**config.mk**
```make
export PLATFORM = ihp-sg13g2
export DESIGN_NAME = register_bank
export DESIGN_NICKNAME = d
export VERILOG_FILES = /design/src/rtl/register_bank_pkg.sv /design/src/rtl/regbank_bypass.sv /design/src/rtl/register_bank.sv
export SDC_FILE = /design/constraint.sdc
export NUM_CORES = 2
export LEC_CHECK = 0
export BUFFER_PORTS_ARGS = -buffer_cell sg13g2_buf_4
export CAP_MARGIN = 10
export CORE_UTILIZATION = 48
export CTS_BUF_LIST = sg13g2_buf_2 sg13g2_buf_4 sg13g2_buf_8
export CTS_CLUSTER_SIZE = 4
export DETAILED_ROUTE_END_ITERATION = 8
export GPL_ROUTABILITY_DRIVEN = 0
export PLACE_DENSITY = 0.63
export SLEW_MARGIN = 20
export SYNTH_ARGS = -nofsm -noshare
export SYNTH_HDL_FRONTEND = slang
export SYNTH_SLANG_ARGS = --single-unit
```
**constraint.sdc**
```tcl
create_clock -name clk -period 3.2 [get_ports clk]
set_clock_uncertainty 0.2 [all_clocks]
set_input_delay 0.64 -clock clk [delete_from_list [all_inputs] [get_ports clk]]
set_output_delay 0.64 -clock clk [all_outputs]
set_load 0.02 [all_outputs]
```
**src/rtl/register_bank_pkg.sv**
```systemverilog
// -----------------------------------------------------------------------------
// register_bank_pkg
// Shared MIPS datapath constants used by the register bank and its helpers.
//   DATA_W_DEF : default register width in bits
//   ADDR_W_DEF : default register address width (depth = 2**ADDR_W)
//   REG_ZERO   : index of the hard-wired zero register
//   CNT_W      : width of the committed-write counter
// -----------------------------------------------------------------------------
`timescale 1ns/1ps
package register_bank_pkg;

  localparam int unsigned DATA_W_DEF = 32;
  localparam int unsigned ADDR_W_DEF = 5;
  localparam int unsigned REG_ZERO   = 0;
  localparam int unsigned CNT_W      = 16;

endpackage : register_bank_pkg

```
**src/rtl/regbank_bypass.sv**
```systemverilog
// -----------------------------------------------------------------------------
// regbank_bypass
// Per-read-port write-through bypass. When a write is committing this cycle to
// the address being read, the port returns the incoming write data instead of
// the (not yet updated) stored value.
//   wr_commit_i  : a write will commit on the next rising edge
//   wr_addr_i    : address of that write
//   wr_data_i    : data of that write
//   rd_addr_i    : address read by this port
//   store_data_i : stored value at rd_addr_i (already zero for register 0)
//   rd_data_o    : value presented on the read port
// -----------------------------------------------------------------------------
`timescale 1ns/1ps
module regbank_bypass #(
  parameter int unsigned DATA_W = 32,
  parameter int unsigned ADDR_W = 5
) (
  input  logic              wr_commit_i,
  input  logic [ADDR_W-1:0] wr_addr_i,
  input  logic [DATA_W-1:0] wr_data_i,
  input  logic [ADDR_W-1:0] rd_addr_i,
  input  logic [DATA_W-1:0] store_data_i,
  output logic [DATA_W-1:0] rd_data_o
);

  // wr_commit_i already excludes register 0, so the zero register can never be
  // bypassed to a non-zero value here.
  assign rd_data_o = (wr_commit_i && (rd_addr_i == wr_addr_i)) ? wr_data_i
                                                               : store_data_i;

endmodule : regbank_bypass

```
**src/rtl/register_bank.sv**
```systemverilog
// -----------------------------------------------------------------------------
// register_bank
// 2**ADDR_W x DATA_W MIPS register file with two combinational read ports
// (with write-through bypass), one write port, a registered debug read port
// and a wrapping counter of committed writes. Register 0 always reads 0.
//   clk, rst_n           : clock, asynchronous active-low reset
//   reg_write            : write enable
//   write_addr/data      : write port (writes to register 0 are discarded)
//   read_addr1/data1     : rs read port, zero-cycle latency
//   read_addr2/data2     : rt read port, zero-cycle latency
//   dbg_addr/dbg_data    : debug read, one cycle latency, post-write value
//   write_count          : number of committed writes, wraps at 16 bits
// -----------------------------------------------------------------------------
`timescale 1ns/1ps
module register_bank
  import register_bank_pkg::*;
#(
  parameter int unsigned DATA_W = DATA_W_DEF,
  parameter int unsigned ADDR_W = ADDR_W_DEF
) (
  input  logic              clk,
  input  logic              rst_n,
  input  logic              reg_write,
  input  logic [ADDR_W-1:0] write_addr,
  input  logic [DATA_W-1:0] write_data,
  input  logic [ADDR_W-1:0] read_addr1,
  input  logic [ADDR_W-1:0] read_addr2,
  output logic [DATA_W-1:0] read_data1,
  output logic [DATA_W-1:0] read_data2,
  input  logic [ADDR_W-1:0] dbg_addr,
  output logic [DATA_W-1:0] dbg_data,
  output logic [CNT_W-1:0]  write_count
);

  localparam int unsigned       DEPTH     = 1 << ADDR_W;
  localparam logic [ADDR_W-1:0] ZERO_ADDR = ADDR_W'(REG_ZERO);

  // ---------------------------------------------------------------------------
  // Write arming. armed_q is cleared by reset and sets on the first rising edge
  // after release, so a write presented on the edge at which reset deasserts
  // is dropped; the first write commits on the following edge. It also blocks
  // the read bypass while reset is active.
  // ---------------------------------------------------------------------------
  logic armed_q;

  // NOTE: sequential state is updated with non-blocking (<=) assignments so
  // every flop samples the pre-edge value of every other flop.
  always_ff @(posedge clk or negedge rst_n) begin
    if (!rst_n) begin
      armed_q <= 1'b0;
    end else begin
      armed_q <= 1'b1;
    end
  end

  logic wr_commit;
  assign wr_commit = armed_q && reg_write && (write_addr != ZERO_ADDR);

  // ---------------------------------------------------------------------------
  // Storage: a flop array so the whole bank clears asynchronously.
  // ---------------------------------------------------------------------------
  logic [DATA_W-1:0] regs_q [DEPTH];

  // NOTE: this array is deliberately reset. A reset on every entry rules out a
  // RAM macro, which is intended: the bank must read zero during reset.
  always_ff @(posedge clk or negedge rst_n) begin
    if (!rst_n) begin
      for (int unsigned i = 0; i < DEPTH; i++) begin
        regs_q[i] <= '0;
      end
    end else if (wr_commit) begin
      regs_q[write_addr] <= write_data;
    end
  end

  // Stored values seen by each port; register 0 is forced to zero here so the
  // hard-wired zero does not depend on entry 0 never being written.
  logic [DATA_W-1:0] store_rd1;
  logic [DATA_W-1:0] store_rd2;
  logic [DATA_W-1:0] store_dbg;

  assign store_rd1 = (read_addr1 == ZERO_ADDR) ? '0 : regs_q[read_addr1];
  assign store_rd2 = (read_addr2 == ZERO_ADDR) ? '0 : regs_q[read_addr2];
  assign store_dbg = (dbg_addr   == ZERO_ADDR) ? '0 : regs_q[dbg_addr];

  // ---------------------------------------------------------------------------
  // Read ports with write-through bypass.
  // ---------------------------------------------------------------------------
  regbank_bypass #(
    .DATA_W (DATA_W),
    .ADDR_W (ADDR_W)
  ) u_bypass_rs (
    .wr_commit_i  (wr_commit),
    .wr_addr_i    (write_addr),
    .wr_data_i    (write_data),
    .rd_addr_i    (read_addr1),
    .store_data_i (store_rd1),
    .rd_data_o    (read_data1)
  );

  regbank_bypass #(
    .DATA_W (DATA_W),
    .ADDR_W (ADDR_W)
  ) u_bypass_rt (
    .wr_commit_i  (wr_commit),
    .wr_addr_i    (write_addr),
    .wr_data_i    (write_data),
    .rd_addr_i    (read_addr2),
    .store_data_i (store_rd2),
    .rd_data_o    (read_data2)
  );

  // ---------------------------------------------------------------------------
  // Debug read and write counter.
  // ---------------------------------------------------------------------------
  logic [DATA_W-1:0] dbg_data_q;
  logic [DATA_W-1:0] dbg_data_d;
  logic [CNT_W-1:0]  write_count_q;
  logic [CNT_W-1:0]  write_count_d;

  // NOTE: every signal driven here gets a default first, so no path leaves it
  // unassigned and no latch is inferred.
  always_comb begin
    dbg_data_d    = store_dbg;
    write_count_d = write_count_q;
    // A same-edge write to the observed register shows its new value.
    if (wr_commit && (dbg_addr == write_addr)) begin
      dbg_data_d = write_data;
    end
    // Natural 16-bit overflow gives the 0xFFFF -> 0x0000 wrap.
    if (wr_commit) begin
      write_count_d = write_count_q + CNT_W'(1);
    end
  end

  always_ff @(posedge clk or negedge rst_n) begin
    if (!rst_n) begin
      dbg_data_q    <= '0;
      write_count_q <= '0;
    end else begin
      dbg_data_q    <= dbg_data_d;
      write_count_q <= write_count_d;
    end
  end

  assign dbg_data    = dbg_data_q;
  assign write_count = write_count_q;

  // An unknown write address can never satisfy the commit decode, so storage
  // is untouched; flag it so the source of the X gets fixed.
  a_write_addr_known : assert property (
    @(posedge clk) disable iff (!rst_n) reg_write |-> !$isunknown(write_addr)
  );

endmodule : register_bank

```
==> out/metrics.cfg <==
[layout]
drive_gt1_share_pct = 16.11
final_core_util_pct = 54.66
fin_nets = 6166
synthToLayoutAreaGrowth_pct = 12.90

[sta]
finalCriticalPeriod_ns = 3.204
setup_viol_count_final = 2
fin_crit_sh_pct = 100.1
slew_viol_final = 0
rsz0062_at_grt = true
worst_pin_slew_ns = 0.7632
setup_ws_ns = -0.004498
holdWs_ns = 0.07963
slew_headroom_pct = 69.56
hold_viol_final = 0
max_freq_ghz = 0.3121
drv_fanout = 2

[pwr]
irDropWorstVdd_uv = 7269
leakage_uw = 7.901
power.density_mw_per_mm2 = 295.9
power.total_uw = 39330

[die]
dieArea_sq_mm = 0.2812
coreArea_sq_mm = 0.2432
die_width_um = 530.3
row_count = 130
io_pins = 167
start_util_pct = 48.42
die_h_um = 530.3
nWellTaps = 0

[clock_tree]
insertion_delay_ns = 0.50
tritoncts = done
cts.path.max_buffers = 4
holdBufCountCts = 0
root_buffer = buf_8
cts.htree.levels = 6
numClockSinks = 1041
cts_buffers = 342
path_clk_slew_ns = 0.02

[synth]
ys_top_cells_by_count = mux2_1 (1160), dfrbpq_1 (1041), mux4_1 (635)
syn_avg_cell_area_sq_um = 23.20
synth_cells = 5074
ys_seq_area_share_pct = 43.32
netlist.area_leader.share_pct = 43.32
yosysTopAreaCell = dfrbpq_1
yosys_warnings = 1
synthesis.area_sq_mm = 0.1177
synth_seq_cells = 1041
synthTopCellsByArea = dfrbpq_1 (43%), mux4_1 (21%), mux2_1 (18%), o21ai_1 (2.3%), nand2_1 (2.1%)
syn-num-nets = 5129
ys.flop_type = dfrbpq_1
ys_types = 39
synth_most_common_cell = mux2_1

[detailed_routing]
first_pass_iters = 5
post-route-drc-count = 0
drt_iter0_markers = 3923
wl_um = 341600
metal4_length_um = 20190
route.metal3.wl_um = 163900
vias_per_cell = 8.196
routed.top_layer = Metal5
via_count = 50260
final_antenna_net_count = 0
wl_per_cell_um = 55.70
wl_metal2_um = 156500

[worst_setup_path]
rr_startpoint = armed_q
worst_ep_required_time_ns = 2.36
path_class = primary input to primary output
start_kind = primary input
crit_start = read_addr1[0]
arrival_ns = 2.36
critPathMaxFanout = 8
end_kind = primary output

[place]
portBuffers = 166
pre_cts_slack_ns = -0.2390
hpwl_um = 258600

[global_routing]
grt_usage_pct = 15.22
grt_overflow_total = 0
grt_pass1_vias = 50560
grt_max_degree = 17
antenna_found_initial = 4
grt_pass1_wl_um = 471700

[status]
violations = max-fanout violations, negative setup slack
outcome = complete, but fails checks

[flow_run]
cap_violations = 0

[hold_path]
hp-start = write_count[15]
hp-class = flop to flop

-- power by group --
part | total (uW) | switching, uW | internal (uW)
clock | 12600 | 4440 | 8170
combinational | 5630 | 2410 | 3220
sequential | 21100 | 1200 | 19900
-- through the flow --
stage | cells | setup TNS [ns] | cell area [sq um]
3_5_place_dp | 5763 | -1.373 | 124100
6_report | 6132 | -0.007611 | 132900
3_3_place_gp | 5760 | -0.5457 | 124100
4_1_cts | 6122 | 0 | 132600
2_1_floorplan | 5074 | 0 | 117700
5_1_grt | 6131 | -0.05187 | 132900
-- final cells by class --
| type | count | area [sq um] |
|---|---|---|
| antenna | 6 | 32.66 |
| tie | 1 | 7.258 |
| clock buffer | 357 | 8421 |
| inverter | 109 | 602.4 |
| multi-input combinational | 3296 | 59620 |
| sequential | 1041 | 51000 |
| clock inverter | 2 | 12.70 |
| timing repair buffer | 1320 | 13230 |
| fill | 12310 | 110300 |
-- flip-flops by register name, summed over array words and instances (netlist names) --
name and cells:
regs_q 992, dbg_data 32, write_count 16, armed_q 1
-- final timing paths --
path / to / slack (ns) / cells after the start
hold / removal: write_count[15] / 0.08 / 1
hold reg to reg: write_count[15] / 0.08 / 1
min in group asynchronous: regs_q[231] / 0.20 / 1
setup / recovery: read_data1[22] / -0.004 / 10
setup reg to reg: dbg_data[30] / 0.81 / 8
max in group asynchronous: regs_q[181] / 1.64 / 5
-- layer usage --
metal	track usage, %	up-vias
Metal4	1.146	65
Metal2	33.79	25130
Metal1	-	22890
Metal5	0.05179	-
Metal3	26.50	2180
-- critical path, stage by stage --
cell and delay, ns:
buf_4 0.13, buf_2 0.23, buf_4 0.21, mux4_1 0.13
o21ai_1 0.09, a221oi_1 0.15, nor2_1 0.06, o21ai_1 0.42
buf_8 0.18, buf_4 0.10
-- cell families after synthesis --
logic type | count (synthesis) | share of synthesized area (%)
DFF | 1041 | 43.32
other | 1 | 0.006164
muxes | 1795 | 38.43
and+or+nand+nor | 787 | 5.602
buffers and inverters | 736 | 6.115
AOI/OAI and AO/OA | 683 | 6.152
xor gates and xnor gates | 31 | 0.3822
-- cell usage in the layout (no fill, tap or decap), drive strengths merged --
master and instances:
nand2 345, or3 2, dfrbpq 1041, inv 111, or4 1, nor4 9
nand3 72, nor2 96, or2 4, mux2 1160, nand2b 106, xnor2 18
a21oi 123, nand4 33, and2 13, xor2 13, o21ai 296, and3 4
buf 1677, a21o 32, tiehi 1, nor2b 45, a221oi 140, nand3b 3
and4 6, antennanp 6, a22oi 92, nor3 48, mux4 635
-- timing repair --
| item | in CTS | in global routing |
|---|---|---|
| pin swaps | 4 | 6 |
| setup buffers | 1 | 4 |
| endpoints found under the setup margin | 18 | 28 |
| gates resized for setup | 22 | 50 |
No activity file was read; power rests on OpenSTA's default activity.
